[src/rtl/svo_stream_sink.sv]
// svo_stream_sink
//
// Consumer end of the SVO AXI-stream video pipeline. Locks to frame
// boundaries using the start-of-frame flag in tuser, tracks the pixel
// position, checks framing, and accumulates per-channel colour sums over
// each complete frame. It also generates periodic back-pressure so that
// sources are exercised under tready stalls.
//
// Ports:
//   clk              single clock
//   resetn           asynchronous active-low reset
//   in_axis_tvalid   source has a pixel
//   in_axis_tready   sink accepts (registered)
//   in_axis_tdata    pixel as {b, g, r}, r in the LSBs
//   in_axis_tuser    start of frame
//   frame_done       one-cycle pulse after the last beat of a full frame
//   frame_r/g/b_sum  channel sums of the last complete frame
//   frame_count      complete frames received, wraps at 16 bits
//   err_early_sof    one-cycle pulse: SOF seen away from (0,0)
//   err_missing_sof  one-cycle pulse: SOF absent at (0,0)
//   locked           high while in the ACTIVE state
module svo_stream_sink #(
  parameter int SVO_HOR_PIXELS     = 640,
  parameter int SVO_VER_PIXELS     = 480,
  parameter int SVO_BITS_PER_RED   = 8,
  parameter int SVO_BITS_PER_GREEN = 8,
  parameter int SVO_BITS_PER_BLUE  = 8,
  parameter int SVO_BITS_PER_PIXEL = 24,
  parameter int STALL_PERIOD       = 0,
  parameter int SUM_BITS           = 32
) (
  input  logic                          clk,
  input  logic                          resetn,
  input  logic                          in_axis_tvalid,
  output logic                          in_axis_tready,
  input  logic [SVO_BITS_PER_PIXEL-1:0] in_axis_tdata,
  input  logic                          in_axis_tuser,
  output logic                          frame_done,
  output logic [SUM_BITS-1:0]           frame_r_sum,
  output logic [SUM_BITS-1:0]           frame_g_sum,
  output logic [SUM_BITS-1:0]           frame_b_sum,
  output logic [15:0]                   frame_count,
  output logic                          err_early_sof,
  output logic                          err_missing_sof,
  output logic                          locked
);

  localparam int HW = (SVO_HOR_PIXELS > 1) ? $clog2(SVO_HOR_PIXELS) : 1;
  localparam int VW = (SVO_VER_PIXELS > 1) ? $clog2(SVO_VER_PIXELS) : 1;
  localparam int RB = SVO_BITS_PER_RED;
  localparam int GB = SVO_BITS_PER_GREEN;
  localparam int BB = SVO_BITS_PER_BLUE;

  typedef enum logic {
    SYNC   = 1'b0,
    ACTIVE = 1'b1
  } state_t;

  state_t state, state_nxt;

  logic [HW-1:0]       hcursor, hcursor_nxt, hcursor_base;
  logic [VW-1:0]       vcursor, vcursor_nxt, vcursor_base;
  logic [SUM_BITS-1:0] acc_r, acc_g, acc_b;
  logic [SUM_BITS-1:0] pix_r, pix_g, pix_b;

  logic accept, at_origin, at_last;
  logic do_load, do_add, do_early, do_missing;

  // Accumulation wraps modulo 2^SUM_BITS by construction.
  function automatic logic [SUM_BITS-1:0] acc_wrap_add(
    input logic [SUM_BITS-1:0] a,
    input logic [SUM_BITS-1:0] b
  );
    return a + b;
  endfunction

  assign pix_r = SUM_BITS'(in_axis_tdata[RB-1:0]);
  assign pix_g = SUM_BITS'(in_axis_tdata[RB+GB-1:RB]);
  assign pix_b = SUM_BITS'(in_axis_tdata[RB+GB+BB-1:RB+GB]);

  assign accept    = in_axis_tvalid && in_axis_tready;
  assign at_origin = (hcursor == '0) && (vcursor == '0);
  assign at_last   = (hcursor == HW'(SVO_HOR_PIXELS - 1)) &&
                     (vcursor == VW'(SVO_VER_PIXELS - 1));
  assign locked    = (state == ACTIVE);

  // ---------------------------------------------------------------------
  // Back-pressure: tready is registered from the next stall count, so it
  // is low exactly while the counter sits at STALL_PERIOD-1.
  // ---------------------------------------------------------------------
  generate
    if (STALL_PERIOD >= 2) begin : g_stall
      localparam int SW = $clog2(STALL_PERIOD);
      logic [SW-1:0] stall_cnt, stall_nxt;

      always_comb begin
        stall_nxt = stall_cnt + SW'(1);
        if (stall_cnt == SW'(STALL_PERIOD - 1)) stall_nxt = '0;
      end

      always_ff @(posedge clk or negedge resetn) begin
        if (!resetn) begin
          stall_cnt      <= '0;
          in_axis_tready <= 1'b0;
        end else begin
          stall_cnt      <= stall_nxt;
          in_axis_tready <= (stall_nxt != SW'(STALL_PERIOD - 1));
        end
      end
    end else begin : g_no_stall
      always_ff @(posedge clk or negedge resetn) begin
        if (!resetn) in_axis_tready <= 1'b0;
        else         in_axis_tready <= 1'b1;
      end
    end
  endgenerate

  // ---------------------------------------------------------------------
  // Frame-lock FSM: classifies each accepted beat.
  // ---------------------------------------------------------------------
  always_ff @(posedge clk or negedge resetn) begin
    if (!resetn) state <= SYNC;
    else         state <= state_nxt;
  end

  always_comb begin
    state_nxt  = state;
    do_load    = 1'b0;
    do_add     = 1'b0;
    do_early   = 1'b0;
    do_missing = 1'b0;
    if (accept) begin
      unique case (state)
        SYNC: begin
          if (in_axis_tuser) begin
            state_nxt = ACTIVE;
            do_load   = 1'b1;
          end
        end
        ACTIVE: begin
          if (in_axis_tuser && !at_origin) begin
            do_early = 1'b1;
            do_load  = 1'b1;
          end else if (!in_axis_tuser && at_origin) begin
            do_missing = 1'b1;
            state_nxt  = SYNC;
          end else if (at_origin) begin
            do_load = 1'b1;
          end else begin
            do_add = 1'b1;
          end
        end
        default: state_nxt = SYNC;
      endcase
    end
  end

  // Position advance; a loaded beat always counts as pixel (0,0).
  always_comb begin
    hcursor_base = do_load ? '0 : hcursor;
    vcursor_base = do_load ? '0 : vcursor;
    hcursor_nxt  = hcursor_base + HW'(1);
    vcursor_nxt  = vcursor_base;
    if (hcursor_base == HW'(SVO_HOR_PIXELS - 1)) begin
      hcursor_nxt = '0;
      vcursor_nxt = vcursor_base + VW'(1);
      if (vcursor_base == VW'(SVO_VER_PIXELS - 1)) vcursor_nxt = '0;
    end
  end

  // ---------------------------------------------------------------------
  // Position, accumulators and frame results.
  // ---------------------------------------------------------------------
  always_ff @(posedge clk or negedge resetn) begin
    if (!resetn) begin
      hcursor         <= '0;
      vcursor         <= '0;
      acc_r           <= '0;
      acc_g           <= '0;
      acc_b           <= '0;
      frame_r_sum     <= '0;
      frame_g_sum     <= '0;
      frame_b_sum     <= '0;
      frame_count     <= '0;
      frame_done      <= 1'b0;
      err_early_sof   <= 1'b0;
      err_missing_sof <= 1'b0;
    end else begin
      frame_done      <= do_add && at_last;
      err_early_sof   <= do_early;
      err_missing_sof <= do_missing;
      if (do_load) begin
        acc_r   <= pix_r;
        acc_g   <= pix_g;
        acc_b   <= pix_b;
        hcursor <= hcursor_nxt;
        vcursor <= vcursor_nxt;
      end else if (do_add) begin
        hcursor <= hcursor_nxt;
        vcursor <= vcursor_nxt;
        if (at_last) begin
          frame_r_sum <= acc_wrap_add(acc_r, pix_r);
          frame_g_sum <= acc_wrap_add(acc_g, pix_g);
          frame_b_sum <= acc_wrap_add(acc_b, pix_b);
          frame_count <= frame_count + 16'd1;
          acc_r       <= '0;
          acc_g       <= '0;
          acc_b       <= '0;
        end else begin
          acc_r <= acc_wrap_add(acc_r, pix_r);
          acc_g <= acc_wrap_add(acc_g, pix_g);
          acc_b <= acc_wrap_add(acc_b, pix_b);
        end
      end else if (do_missing) begin
        acc_r   <= '0;
        acc_g   <= '0;
        acc_b   <= '0;
        hcursor <= '0;
        vcursor <= '0;
      end
    end
  end

endmodule

[config.mk]
export PLATFORM = asap7
export DESIGN_NAME = svo_stream_sink
export DESIGN_NICKNAME = d
export VERILOG_FILES = /design/src/rtl/svo_stream_sink.sv
export SDC_FILE = /design/constraint.sdc
export NUM_CORES = 1
export LEC_CHECK = 0
export BUFFER_PORTS_ARGS = -buffer_cell BUFx2_ASAP7_75t_R
export CAP_MARGIN = 5
export CORE_AREA = 1 1 21.5 21.7
export CORNER = BC
export CTS_BUF_LIST = BUFx4_ASAP7_75t_R BUFx8_ASAP7_75t_R
export DETAILED_ROUTE_END_ITERATION = 10
export DIE_AREA = 0 0 22.5 22.7
export PLACE_DENSITY_LB_ADDON = 0.05
export SLEW_MARGIN = 20
export SYNTH_ARGS = -nofsm -noshare
export SYNTH_HDL_FRONTEND = slang
export SYNTH_SLANG_ARGS = --single-unit
[constraint.sdc]
# times in ps, capacitances in fF
create_clock -name clk -period 340 [get_ports clk]
set_clock_uncertainty 20 [all_clocks]
set_input_delay 51 -clock clk [delete_from_list [all_inputs] [get_ports clk]]
set_output_delay 51 -clock clk [all_outputs]
set_load 1 [all_outputs]
[asap7_excerpts/config.mk]
# From asap7/config.mk (excerpt)
# The design's config.mk overrides what is set with ?=.
export DONT_USE_CELLS          = *x1p*_ASAP7* *xp*_ASAP7*
export DONT_USE_CELLS          += SDF* ICG*
export PLACE_DENSITY ?= 0.60
export MIN_ROUTING_LAYER       ?= M2
export MIN_CLK_ROUTING_LAYER   ?= M4
export MAX_ROUTING_LAYER       ?= M7
[asap7_excerpts/tech.lef]
# From asap7/lef/asap7_tech_1x_201209.lef (excerpt)
LAYER M2
  TYPE ROUTING ;
  DIRECTION HORIZONTAL ;
  WIDTH 0.018 ;
  PITCH 0.045 0.036 ;
END M2
LAYER M3
  TYPE ROUTING ;
  DIRECTION VERTICAL ;
  PITCH 0.036 ;
  WIDTH 0.018 ;
END M3
LAYER M4
  TYPE ROUTING ;
  DIRECTION HORIZONTAL ;
  PITCH 0.048 ;
  WIDTH 0.024 ;
END M4
LAYER M5
  TYPE ROUTING ;
  DIRECTION VERTICAL ;
  PITCH 0.048 ;
  WIDTH 0.024 ;
END M5
LAYER M6
  TYPE ROUTING ;
  DIRECTION HORIZONTAL ;
  PITCH 0.064 ;
  WIDTH 0.032 ;
END M6
LAYER M7
  TYPE ROUTING ;
  DIRECTION VERTICAL ;
  PITCH 0.064 ;
  WIDTH 0.032 ;
  TYPE ROUTING ;
  DIRECTION VERTICAL ;
END M7
# From asap7/lef/asap7sc7p5t_28_R_1x_220121a.lef (excerpt)
SITE asap7sc7p5t
  CLASS CORE ;
  SIZE 0.054 BY 0.270 ;
END asap7sc7p5t
[asap7_excerpts/setRC.tcl]
# From asap7/setRC.tcl (excerpt)
# Resistance in kohm and capacitance in fF, per um of wire. Final timing uses extracted values instead.
set_layer_rc -layer M2 -resistance 4.62311E-02 -capacitance 1.84542E-01
set_layer_rc -layer M3 -resistance 3.63251E-02 -capacitance 1.53955E-01
set_layer_rc -layer M4 -resistance 2.03083E-02 -capacitance 1.89434E-01
set_layer_rc -layer M5 -resistance 1.93005E-02 -capacitance 1.71593E-01
set_layer_rc -layer M6 -resistance 1.18619E-02 -capacitance 1.76146E-01
set_layer_rc -layer M7 -resistance 1.25311E-02 -capacitance 1.47030E-01
set_wire_rc -signal -resistance 3.23151E-02 -capacitance 1.73323E-01
set_wire_rc -clock -resistance 5.13971E-02 -capacitance 1.44549E-01
[asap7_excerpts/cells.lib]
/* An excerpt, not the whole library; the values are those that the flow read. It holds, for a
   selection of cell families, the type with the most instances after synthesis of the first run. It
   also covers part of the worst setup path after synthesis of the first run. Some of that path's
   arcs have their delay table, with only the index points near the path's slews and loads. Where
   several tables fit an arc's edges, the slowest sets its delay; tables that set no delay on this
   path are left out. Units and nominal conditions, the same in each file, are given once.
   Everything else is left out. */
/* asap7/lib/NLDM/asap7sc7p5t_AO_RVT_FF_nldm_211120.lib.gz */
library (asap7sc7p5t_AO_RVT_FF_nldm_211120) {
  delay_model : table_lookup;
  capacitive_load_unit (1,ff);
  leakage_power_unit : "1pW";
  time_unit : "1ps";
  voltage_unit : "1V";
  nom_temperature : 0;
  nom_voltage : 0.77;
  operating_conditions (PVT_0P77V_0C) {
    process : 1;
    temperature : 0;
    voltage : 0.77;
  }
  lu_table_template (delay_template_7x7_x1) {
    variable_1 : input_net_transition;
    variable_2 : total_output_net_capacitance;
  }
  cell (AO21x1_ASAP7_75t_R) {
    area : 0.08748;
    leakage_power () {
      value : 82.0151;
    }
    pin (Y) {
      direction : output;
      function : "(A1 * A2) + (B)";
      max_capacitance : 46.08;
      timing () {
        related_pin : "A2";
        timing_sense : positive_unate;
        timing_type : combinational;
        cell_fall (delay_template_7x7_x1) {
          index_1 ("20, 40");
          index_2 ("0.72, 1.44, 2.88, 5.76");
          values ( \
            "17.4909, 19.6835, 23.4778, 30.3877", \
            "21.1703, 23.4258, 27.2584, 34.3194" \
          );
        }
      }
    }
    pin (A1) {
      direction : input;
      capacitance : 0.620008;
    }
    pin (A2) {
      direction : input;
      capacitance : 0.634173;
    }
    pin (B) {
      direction : input;
      capacitance : 0.634463;
    }
  }
}
/* asap7/lib/NLDM/asap7sc7p5t_INVBUF_RVT_FF_nldm_220122.lib.gz */
library (asap7sc7p5t_INVBUF_RVT_FF_nldm_211120) {
  cell (INVx1_ASAP7_75t_R) {
    area : 0.04374;
    leakage_power () {
      value : 32.6162;
    }
    pin (Y) {
      direction : output;
      function : "!A";
      max_capacitance : 46.08;
    }
    pin (A) {
      direction : input;
      capacitance : 0.683716;
    }
  }
}
/* asap7/lib/NLDM/asap7sc7p5t_OA_RVT_FF_nldm_211120.lib.gz */
library (asap7sc7p5t_OA_RVT_FF_nldm_211120) {
  lu_table_template (delay_template_7x7_x1) {
    variable_1 : input_net_transition;
    variable_2 : total_output_net_capacitance;
  }
  cell (OA211x2_ASAP7_75t_R) {
    area : 0.11664;
    pin (Y) {
      direction : output;
      function : "(A1 * B * C) + (A2 * B * C)";
      max_capacitance : 92.16;
      timing () {
        related_pin : "A2";
        timing_sense : positive_unate;
        timing_type : combinational;
        cell_fall (delay_template_7x7_x1) {
          index_1 ("5, 10");
          index_2 ("1.44, 2.88");
          values ( \
            "22.2619, 25.0591", \
            "23.5575, 26.3436" \
          );
        }
      }
    }
    pin (A1) {
      direction : input;
      capacitance : 0.541166;
    }
    pin (A2) {
      direction : input;
      capacitance : 0.570419;
    }
    pin (B) {
      direction : input;
      capacitance : 0.437017;
    }
    pin (C) {
      direction : input;
      capacitance : 0.447261;
    }
  }
}
/* asap7/lib/NLDM/asap7sc7p5t_SIMPLE_RVT_FF_nldm_211120.lib.gz */
library (asap7sc7p5t_SIMPLE_RVT_FF_nldm_250407) {
  lu_table_template (delay_template_7x7) {
    variable_1 : input_net_transition;
    variable_2 : total_output_net_capacitance;
  }
  cell (AND2x2_ASAP7_75t_R) {
    area : 0.08748;
    cell_leakage_power : 91.3895;
    leakage_power () {
      value : 91.3895;
    }
    pin (Y) {
      direction : output;
      function : "(A * B)";
      max_capacitance : 92.16;
    }
    pin (A) {
      direction : input;
      capacitance : 0.565527;
    }
    pin (B) {
      direction : input;
      capacitance : 0.577011;
    }
  }
  cell (MAJx2_ASAP7_75t_R) {
    area : 0.13122;
    pin (Y) {
      direction : output;
      function : "(A * B) + (A * C) + (B * C)";
      max_capacitance : 92.16;
      timing () {
        related_pin : "B";
        timing_sense : positive_unate;
        timing_type : combinational;
        when : "(A * !C)";
        cell_fall (delay_template_7x7) {
          index_1 ("20, 40");
          index_2 ("1.44, 2.88");
          values ( \
            "24.8985, 27.4267", \
            "30.1929, 32.8111" \
          );
        }
      }
    }
    pin (A) {
      direction : input;
      capacitance : 0.660089;
    }
    pin (B) {
      direction : input;
      capacitance : 1.2507;
    }
    pin (C) {
      direction : input;
      capacitance : 1.07706;
    }
  }
  cell (OR3x1_ASAP7_75t_R) {
    area : 0.08748;
    cell_leakage_power : 72.8067;
    leakage_power () {
      value : 72.8067;
    }
    pin (Y) {
      direction : output;
      function : "(A) + (B) + (C)";
      max_capacitance : 46.08;
    }
    pin (A) {
      direction : input;
      capacitance : 0.653695;
    }
    pin (B) {
      direction : input;
      capacitance : 0.613187;
    }
    pin (C) {
      direction : input;
      capacitance : 0.646268;
    }
  }
}
/* asap7/lib/NLDM/asap7sc7p5t_SEQ_RVT_FF_nldm_220123.lib */
library (asap7sc7p5t_SEQ_RVT_FF_nldm_220123) {
  lu_table_template (delay_template_7x7) {
    variable_1 : input_net_transition;
    variable_2 : total_output_net_capacitance;
  }
  cell (DFFASRHQNx1_ASAP7_75t_R) {
    area : 0.37908;
    leakage_power () {
      value : 190.671;
    }
    pin (QN) {
      direction : output;
      function : "IQN";
      max_capacitance : 46.08;
      timing () {
        related_pin : "CLK";
        timing_sense : non_unate;
        timing_type : rising_edge;
        cell_fall (delay_template_7x7) {
          index_1 ("5, 10");
          index_2 ("1.44, 2.88, 5.76, 11.52");
          values ( \
            "40.4407, 46.7566, 56.3899, 71.9257", \
            "41.9779, 48.2945, 57.9249, 73.4601" \
          );
        }
      }
    }
    pin (CLK) {
      direction : input;
      capacitance : 0.503152;
    }
    pin (D) {
      direction : input;
      capacitance : 0.623429;
    }
    pin (RESETN) {
      direction : input;
      capacitance : 0.802909;
    }
    pin (SETN) {
      direction : input;
      capacitance : 1.16446;
    }
    ff (IQN,IQNN) {
      clear : "!SETN";
      clocked_on : "CLK";
      next_state : "!D";
      preset : "!RESETN";
    }
  }
}
# Use of the excerpt's cells after synthesis of the first run
# synth_cell_usage
cell	n	total_area_um2
DFFASRHQNx1	232	87.947
INVx1	231	10.104
AO21x1	106	9.273
OR3x1	83	7.261
AND2x2	80	6.998
OA211x2	22	2.566
MAJx2	6	0.787
types not in the excerpt (39)	694	82.158
total	1454	207.094

# Worst setup path after synthesis of the first run, arc by arc
# No wires, ideal clock.
# synth_path_start
kind	register to register
launch_clock_arrival_ps	0.0
# synth_arcs
cell	arc	edges	input_slew_ps	output_load_fF	arc_delay_ps	out_arrival_ps
DFFASRHQNx1	CLK->QN	rise->fall	0.0	3.03	45.7	45.7
INVx1	A->Y	fall->rise	27.6	1.03	11.2	56.9
AND2x2	A->Y	rise->rise	13.4	1.65	16.6	73.5
FAx1	CI->CON	rise->fall	9.1	2.33	18.9	92.4
MAJx2	B->Y	fall->fall	32.7	1.22	27.9	120.3
OA211x2	A2->Y	fall->fall	8.9	1.18	22.8	143.1
OR3x1	B->Y	fall->fall	10.6	4.99	32.7	175.7
AO21x1	A2->Y	fall->fall	28.8	1.81	22.3	198.0
BUFx2	A->Y	fall->fall	12.7	6.10	22.3	220.3
OR5x1	C->Y	fall->fall	18.1	0.44	30.9	251.2
OA211x2	C->Y	fall->fall	10.0	0.62	27.0	278.2
# synth_path_end
arrival_time_ps	278.2
required_ps	314.1
setup_slack_ps	35.8

==> Implementation_results.wiki, run 1 <==
{| class="wikitable"
! Metric !! Value
|-
| Result of the run || complete, no violations
|-
| Slew at the pin closest to its max-slew limit || 206 ps
|-
| Startpoint Class || flop
|-
| Maximum net fanout on the critical path || 9
|-
| Die Ht || 22.7 um
|-
| Total core area || 420 sq um
|-
| Fmax || 3.13 GHz
|-
| Post-detailed-route count of antenna-violating nets || 0
|-
| Post-synthesis average cell area || 0.142 sq um
|-
| Internal portion of total power || 1.73 mW
|-
| Congestion Overflow GR || 0
|-
| Placed wire-length estimate || 3350 um
|-
| Worst r2r dst || frame_r_sum[30]
|-
| Routability congestion estimate || 0.581
|-
| Share of synthesized flip-flops with an asynchronous set or reset || 100%
|-
| Final clock period utilization by the worst path || 94.0%
|-
| Total die area || 511 sq um
|-
| Prevailing post-synth register cell || DFFASRHQNx1
|-
| Largest cells by area after synthesis || DFFASRHQNx1, XNOR2x2, INVx1
|-
| Worst voltage drop across the vdd grid || 3460 uV
|-
| Total of warnings raised by yosys || 1
|-
| Slew Limit Fails || 0
|-
| Setup-failing EPs final || 0
|-
| Sequential cell area fraction in the yosys report || 42.5%
|-
| Worst path arrival time || 371 ps
|-
| Count of routing violations after the opening detailed-route iteration || 402
|-
| Largest net degree at the start of global routing || 73
|-
| Number of nets in the layout || 1934
|-
| Final critical-path setup slack || 20.4 ps
|-
| Average wire per standard cell || 2.29 um
|-
| Vias per cell || 7.53
|-
| Minimum clock period after layout || 320 ps
|-
| Clock latency at the later pin of the worst-skew pair || 76 ps
|-
| Share of total power in the clock network || 34.5%
|-
| Number of top-level design ports || 145
|-
| Die extent in x || 22.5 um
|-
| Global-route wire length before repair || 7390 um
|-
| Number of buffer cells added on primary ports || 144
|-
| Detailed-router iteration count before antenna repair || 4
|-
| Total negative slack for setup checks || 0 ps
|-
| Static Leakage || 129 nW
|-
| Setup bufs post-CTS || 0
|-
| Final WL || 4760 um
|-
| Launching instance or port of the critical path || acc_r[0]
|-
| Power share of the combinational group || 30.7%
|-
| Synth Instances || 1454
|-
| Most frequent cell after synthesis || DFFASRHQNx1
|-
| Via count of the first global-routing pass || 13861
|-
| Synth-to-Final Area Change || 17.9%
|-
| Smallest hold slack || 5.41 ps
|-
| Synthesized flop and latch total || 232
|-
| Switching share of power || 33.3%
|-
| R2R Setup Slk || 20 ps
|-
| Max-cap violations || 0
|-
| Share of cells above drive strength 1 || 34.1%
|-
| Root Driver || BUFx4
|-
| H-Tree Level Count || 1
|-
| Clock buffer count from CTS || 28
|-
| Min-delay worst type || in2reg
|-
| RSZ-0062 raised after global routing || false
|-
| Count of vias placed by the detailed router || 15613
|-
| Reg2reg start || acc_r[0]
|-
| Final-report hold violation count || 0
|-
| Crit Path Class || reg2reg
|-
| Quantity of gates resized following cts || 0
|-
| Sequential share of power || 34.7%
|-
| DRC Markers || 0
|-
| Pwr dens || 10600 nW/um^2
|-
| Worst r2r path cells || 10
|-
| Net switching power || 865 uW
|-
| Worst slack after detailed placement || 18.7 ps
|-
| Max clock buf depth || 3
|-
| Clock tree from TritonCTS || built
|-
| Unique masters post-synth || 46
|-
| Clk sink count || 232
|-
| ANT cells || 0
|-
| Largest area contributor in the synthesized netlist || DFFASRHQNx1
|-
| CTS clk-pin slew, worst paths || 12 ps
|-
| Top cell type's share of synthesized area || 42.5%
|-
| Starting density of the core || 49.3%
|-
| Layout fillers || 2303
|-
| Tot GR Track Use || 11.0%
|-
| Worst path required time || 391 ps
|-
| Beginning of the worst hold path || in_axis_tdata[21]
|-
| Max-Slew Margin vs Limit || 35.6%
|-
| Leading post-synthesis cells by instance count || DFFASRHQNx1, INVx1, AO21x1
|-
| Post-synthesis instance area || 207 sq um
|-
| Worst Setup End Kind || flop
|-
| Number of placement rows || 76
|-
| Critical Path Sink || frame_r_sum[30]
|}
==> state kept, by name (all words and copies together), names as in the netlist, 9 cells and up <==
name         flops
acc_b           32
acc_g           32
acc_r           32
frame_b_sum     32
frame_count     16
frame_g_sum     32
frame_r_sum     32
hcursor         10
vcursor          9
==> cell families (layout without fill, tap and decap cells) <==
logic type / after synthesis / after routing / synth area share, %
adders and majority gates: 9 / 9 / 0.676
buffers and inverters: 315 / 551 / 8.00
DFF: 232 / 232 / 42.5
AOI/OAI and AO/OA: 403 / 403 / 23.8
xor gates and xnor gates: 86 / 86 / 6.67
and+or+nand+nor: 408 / 408 / 18.4
other: 1 / 233 / 0.0211
==> through the flow <==
stage / instance area (sq um) / power, mW / cells / util (%)
final: 244 / 2.60 / 2074 / 58.1
after global routing: 244 / 2.68 / 2074 / 58.1
after CTS: 244 / 2.60 / 2069 / 58.0
after detailed placement: 231 / 1.68 / 1950 / 55.1
after global placement: 231 / 1.68 / 1950 / 55.1
after floorplan: 217 / 1.54 / 1686 / -
==> final cells by class <==
cell class                      instances  area (sq um)  share of cell area [%]
Tap cell                              152          4.43                    1.82
Inverter                              232          10.2                    4.16
Multi-Input combinational cell        906           103                    42.0
Timing Repair Buffer                  270          21.6                    8.84
Tie cell                              233          10.2                    4.18
Sequential cell                       232          87.9                    36.0
Clock buffer                           47          7.06                    2.89
Clock inverter                          2         0.131                  0.0538
==> metal layers <==
metal  global-route usage [%]  part of all wire [%]  wire length [um]  vias to the layer above
M1                          -                     -                 -                     5694
M2                       27.2                    39              1870                     8875
M3                       22.5                    49              2340                      895
M4                       2.24                   8.8               421                      149
M5                       1.96                   2.6               126                        0
M6                          0                     0                 0                        0
M7                          0                     0                 0                        -
==> layout by cell type, fill, tap and decap left out, drive strengths merged, types with 16 or more instances in the layout <==
master     instances
OR5               16
OA211             22
AO22              19
TIEHI            233
OAI21             49
BUF              317
OR3               88
NOR2              32
NAND2             51
DFFASRHQN        232
XNOR2             72
AND2              80
AO32              20
INV              234
AO31              17
OR4               60
OR2               31
OA21              57
AO21             106
AOI22             31
AO222             21
AND3              27
AOI21             26
==> power groups by stage <==
stage | logic (mW) | clock network (mW) | registers, mW
after floorplan | 0.645 | 0 | 0.898
after global routing | 0.832 | 0.944 | 0.908
final | 0.799 | 0.897 | 0.903
after detailed placement | 0.762 | 0 | 0.918
after global placement | 0.759 | 0 | 0.917
after CTS | 0.794 | 0.907 | 0.902
==> worst min-delay path by stage <==
stage                 endpoint  slack (ps)  cells after the start
6_report              acc_b[5]           5                      4
5_1_grt               acc_g[3]        0.07                      4
4_1_cts               acc_b[4]         0.3                      4
3_5_place_dp   frame_b_sum[16]          19                      1
3_3_place_gp   frame_b_sum[23]          18                      1
2_1_floorplan         acc_b[0]          14                      0
==> what timing repair did <==
item / CTS / global route
hold endpoints to repair: 105 / 5
hold buffers: 70 / 5
setup endpoints to repair: 0 / 0
==> critical path: stages, from the launching register on <==
cell	delay (ps)
DFFASRHQNx1	50
INVx1	13
AND2x2	17
FAx1	20
MAJx2	29
OA211x2	24
OR3x1	36
AO21x1	24
BUFx3	19
OR5x1	31
OA211x2	28
Note: power is estimated with default switching activity, not from simulation.
==> run 2, diff against run 1 <==
GPL_TIMING_DRIVEN = 1   (was default)
SKIP_LAST_GASP = 1   (was default)
clock period = 255 ps   (was 340 ps; I/O delays follow)
==> Implementation_results.wiki, run 2 (synthesis gave the netlist of run 1 again) <==
{| class="wikitable"
! Metric !! Value
|-
| Most frequent standard cell in the layout excluding fill and tap cells || BUFx2
|-
| Tot GR Track Use || 12.5%
|-
| Max-Slew Margin vs Limit || 52.7%
|-
| Number of nets in the layout || 2257
|-
| Worst path required time || 294 ps
|-
| RSZ-0062 raised after global routing || true
|-
| Fmax || 3.46 GHz
|-
| Max clock buf depth || 3
|-
| Crit Path Class || reg2reg
|-
| Layout Cell Area excl Fill || 285 sq um
|-
| Setup-failing EPs final || 210
|-
| Share of cells above drive strength 1 || 45.2%
|-
| Detailed-router iteration count before antenna repair || 4
|-
| Number of cells in the finished layout apart from fillers || 2398
|-
| Most repeated library cell on the critical path || INVx1
|-
| Worst Setup End Kind || flop
|-
| Final critical-path setup slack || -33.8 ps
|-
| Count of vias placed by the detailed router || 17269
|-
| Clock latency at the later pin of the worst-skew pair || 77 ps
|-
| Maximum net fanout on the critical path || 6
|-
| Clk sink count || 232
|-
| Number of buffer cells added on primary ports || 144
|-
| Pwr dens || 13200 nW/um^2
|-
| Slowest stage cell, crit path || DFFASRHQNx1
|-
| Number of top-level design ports || 145
|-
| Number of placement rows || 76
|-
| Startpoint Class || flop
|-
| Min-delay worst type || in2reg
|-
| Slew Limit Fails || 0
|-
| Result of the run || finished with violations
|-
| Max incr delay on CP || 43 ps
|-
| Slew at the pin closest to its max-slew limit || 151 ps
|-
| Register area || 87.9 sq um
|-
| Worst slack after detailed placement || -33.2 ps
|-
| Die Ht || 22.7 um
|-
| Congestion Overflow GR || 0
|-
| Clock buffer count from CTS || 28
|-
| CTS clk-pin slew, worst paths || 12 ps
|-
| ANT cells || 0
|-
| Violated checks || negative setup slack
|-
| Total die area || 511 sq um
|-
| Post-detailed-route count of antenna-violating nets || 0
|-
| H-Tree Level Count || 1
|-
| Root Driver || BUFx4
|-
| Worst path arrival time || 327 ps
|-
| Vias per cell || 7.20
|-
| Top cell family by delay on the critical path || simple AND/OR/NAND/NOR gates
|-
| Routability congestion estimate || 0.573
|-
| Final Power || 3.77 mW
|-
| Final-report hold violation count || 0
|-
| Average wire per standard cell || 2.31 um
|-
| Total core area || 420 sq um
|-
| Most frequent cells in the layout || BUFx2, TIEHIx1, DFFASRHQNx1
|-
| Via count of the first global-routing pass || 15689
|-
| Smallest hold slack || 5.68 ps
|-
| Largest net degree at the start of global routing || 63
|-
| Total buffers and inverters traversed by the critical path || 3
|-
| Clock tree from TritonCTS || built
|-
| Static Leakage || 191 nW
|-
| Final WL || 5530 um
|-
| Count of routing violations after the opening detailed-route iteration || 427
|-
| DP Cell Count || 2148
|-
| Layout fillers || 2266
|-
| Starting density of the core || 49.3%
|-
| DRC Markers || 0
|-
| Worst voltage drop across the vdd grid || 4670 uV
|-
| Synth-to-Final Area Change || 37.6%
|-
| Placed wire-length estimate || 3670 um
|-
| Max-cap violations || 0
|-
| Dpl cell area || 253 sq um
|-
| Area of the multi-input gates || 107 sq um
|-
| Die extent in x || 22.5 um
|-
| Crit-path cells || INVx1, AND2x2, FAx1, INVx1, MAJx2, AOI211x1, OR3x2, AND2x6, BUFx6f, OR3x1, AOI22x1
|-
| Global-route wire length before repair || 8270 um
|-
| Final clock period utilization by the worst path || 113%
|-
| Minimum clock period after layout || 289 ps
|}
-- run 2: changes by cell type in the layout (fill, tap and decap cells not counted), moves of 4 or more --
cell     change
AND2x4      +25
BUFx4f       +4
AND2x2      -22
BUFx12f     +26
NAND2x2     +15
OR2x6        +4
OR3x2        +9
BUFx6f      +65
BUFx3      +194
OR3x1        -9
BUFx2       +19
NAND2x1     -14
-- run 2: path summary, 6_finish.rpt --
path	startpoint	depth (start not counted)	slack, ps	to
min reg2reg	frame_g_sum[27]	1	18	frame_g_sum[27]
max	acc_g[0]	11	-34	acc_g[26]
max in group asynchronous	resetn	6	142	frame_b_sum[2]
min	in_axis_tdata[14]	5	6	acc_g[6]
min in group asynchronous	resetn	6	10	acc_g[11]
max reg2reg	acc_g[0]	11	-34	acc_g[26]
-- run 2: worst reg2reg max path: stages (launching register included) --
cell and delay, ps:
DFFASRHQNx1 43, INVx1 11, AND2x2 18, FAx1 17, INVx1 12, MAJx2 20, AOI211x1 20, OR3x2 36
AND2x6 24, BUFx6f 19, OR3x1 20, AOI22x1 11
-- run 2: area by class of cell --
class                           count  share of cell area (%)
Clock buffer                       44                    2.45
Tie cell                          233                    3.58
Multi-Input combinational cell    914                    37.5
Timing Repair inverter              2                  0.0717
Sequential cell                   232                    30.9
Clock inverter                      6                   0.133
Inverter                          232                    3.60
Timing Repair Buffer              583                    20.2
Tap cell                          152                    1.56
-- run 2: layer usage --
metal	vias to the layer above	track usage, %	wire length (um)
M3	1104	26.6	2810
M5	0	2.16	132
M4	135	2.95	584
M6	0	0	0
M7	-	0	0
M1	6347	-	-
M2	9683	29.3	2000
-- run 2: repair_timing --
item                       in CTS  in global routing
hold buffers                   93                  0
setup buffers                  41                 43
hold endpoints to repair      150                  0
setup endpoints to repair     208                214
gates resized for setup       103                 81
cloned                         21                 10
pin swaps                      89                 87
-- run 2: report_power, final --
part | switching [mW] | total [mW] | internal, mW
Sequential | 0.0891 | 1.16 | 1.07
Combinational | 0.641 | 1.39 | 0.745
Clock | 0.519 | 1.22 | 0.702
-- run 2: per-stage QoR --
step | utilization (%) | TNS [ps]
final | 67.8 | -3593
after global routing | 67.8 | -4784
after global placement | 60.1 | -3134
after detailed placement | 60.1 | -3473
after floorplan | - | -3205
after CTS | 66.0 | -2804
==> run 3, diff against run 2 <==
CTS_BUF_LIST = default   (was BUFx4_ASAP7_75t_R BUFx8_ASAP7_75t_R)
SLEW_MARGIN = 10   (was 20)
==> Implementation_results.wiki, run 3 (synthesis gave the netlist of run 1 again) <==
{| class="wikitable"
! Metric !! Value
|-
| Setup-failing EPs final || 207
|-
| Slew Limit Fails || 0
|-
| Worst slack after detailed placement || -33.2 ps
|-
| Total die area || 511 sq um
|-
| Net switching power || 1.25 mW
|-
| Launching instance or port of the critical path || acc_r[0]
|-
| Synth-to-Final Area Change || 38.3%
|-
| H-Tree Level Count || 1
|-
| Clk sink count || 232
|-
| Share of total power in the clock network || 33.6%
|-
| CTS clk-pin slew, worst paths || 12 ps
|-
| Global-route wire length before repair || 8280 um
|-
| Number of placement rows || 76
|-
| Final WL || 5570 um
|-
| Post-detailed-route count of antenna-violating nets || 0
|-
| Beginning of the worst hold path || in_axis_tvalid
|-
| Switching share of power || 32.5%
|-
| Final critical-path setup slack || -35.1 ps
|-
| Number of top-level design ports || 145
|-
| Share of cells above drive strength 1 || 45.2%
|-
| Fin util || 68.2%
|-
| Result of the run || finished with violations
|-
| Maximum net fanout on the critical path || 14
|-
| Detailed-router iteration count before antenna repair || 4
|-
| Area of the multi-input gates || 107 sq um
|-
| Root Driver || BUFx4
|-
| Clock buffer count from CTS || 28
|-
| Layout fillers || 2279
|-
| Via count of the first global-routing pass || 15725
|-
| Sequential share of power || 30.2%
|-
| Final-report hold violation count || 0
|-
| Minimum clock period after layout || 290 ps
|-
| DRC Markers || 0
|-
| Most frequent cells in the layout || BUFx2, TIEHIx1, DFFASRHQNx1
|-
| Congestion Overflow GR || 0
|-
| Vias per cell || 7.23
|-
| Fmax || 3.45 GHz
|-
| Final clock period utilization by the worst path || 114%
|-
| Max-Slew Margin vs Limit || 53.0%
|-
| Max clock buf depth || 3
|-
| Crit Path Class || reg2reg
|-
| Max-cap violations || 0
|-
| Worst Setup End Kind || flop
|-
| Routability congestion estimate || 0.573
|-
| Die extent in x || 22.5 um
|-
| Static Leakage || 195 nW
|-
| Register area || 87.9 sq um
|-
| Worst path required time || 306 ps
|-
| Clock tree from TritonCTS || built
|-
| Worst voltage drop across the vdd grid || 4650 uV
|-
| Average wire per standard cell || 2.32 um
|-
| Tot GR Track Use || 12.5%
|-
| Reg2reg start || acc_r[0]
|-
| Min-delay worst type || in2reg
|-
| Die Ht || 22.7 um
|-
| Placed wire-length estimate || 3670 um
|-
| Worst path arrival time || 341 ps
|-
| Count of routing violations after the opening detailed-route iteration || 460
|-
| Number of buffer cells added on primary ports || 144
|-
| Largest net degree at the start of global routing || 63
|-
| Count of vias placed by the detailed router || 17346
|-
| Startpoint Class || flop
|-
| Number of nets in the layout || 2257
|-
| RSZ-0062 raised after global routing || true
|-
| ANT cells || 0
|-
| Slew at the pin closest to its max-slew limit || 150 ps
|-
| Violated checks || negative setup slack
|-
| Clock latency at the later pin of the worst-skew pair || 77 ps
|-
| Power share of the combinational group || 36.3%
|-
| Smallest hold slack || 5.15 ps
|-
| Most frequent standard cell in the layout excluding fill and tap cells || BUFx2
|-
| Pwr dens || 13500 nW/um^2
|-
| Internal portion of total power || 2.60 mW
|-
| Total core area || 420 sq um
|-
| Starting density of the core || 49.3%
|}
## run 3: cell types whose count changed in the layout (fill, tap and decap cells not counted), sizes merged
cell	previous run	this run
BUF	627	631
INV	240	236
## run 3: what timing repair did
item | CTS | global route
gates cloned | 20 | 14
hold buffers | 93 | 0
setup buffers | 44 | 37
pin swaps | 102 | 69
resized for setup | 100 | 102
hold endpoints to repair | 152 | 0
setup endpoints to repair | 209 | 214
## run 3: final timing paths
path / endpoint / slack (ps) / cells past startpoint
setup reg to reg: frame_r_sum[30] / -35 / 10
hold / removal: hcursor[0] / 5 / 6
hold reg to reg: frame_g_sum[27] / 18 / 1
max in group asynchronous: frame_b_sum[2] / 141 / 6
setup / recovery: frame_r_sum[30] / -35 / 10
min in group asynchronous: acc_g[11] / 9 / 6
## run 3: layer usage
layer,GRT usage (%),wire [um],up-vias
M7,0,0,-
M6,0,0,0
M5,2.19,138,0
M4,2.71,591,149
M3,26.7,2830,1114
M2,29.4,2010,9736
M1,-,-,6347
## run 3: critical path: stages, from the launching register on
cell	delay (ps)
DFFASRHQNx1	43
INVx1	11
AND2x2	17
FAx1	18
MAJx2	25
OA211x2	24
OR3x2	28
AO21x1	18
BUFx6f	17
OR5x1	32
OA211x2	27
## run 3: layout make-up
type	instances	share of cell area [%]
clock buffer	48	2.69
clock inverter	2	0.0509
inverter	232	3.58
multi-input combinational	914	37.3
sequential	232	30.7
tap	152	1.55
tie	233	3.56
timing repair buffer	583	20.5
timing repair inverter	2	0.0814
## run 3: through the flow
stage          instances  area, sq um  power, mW  setup TNS, ps
5_1_grt             2398          286       3.96          -5126
2_1_floorplan       1686          223       2.09          -3205
3_3_place_gp        2148          253       2.44          -3134
6_report            2398          286       3.85          -4042
3_5_place_dp        2148          253       2.45          -3473
4_1_cts             2355          278       3.83          -3091
## run 3: power groups by stage
stage                     Clock, mW  Combinational [mW]  Sequential [mW]
final                          1.29                1.40             1.16
after floorplan                   0               0.890             1.20
after CTS                      1.30                1.37             1.16
after detailed placement          0                1.26             1.18
after global placement            0                1.26             1.18
after global routing           1.35                1.45             1.17
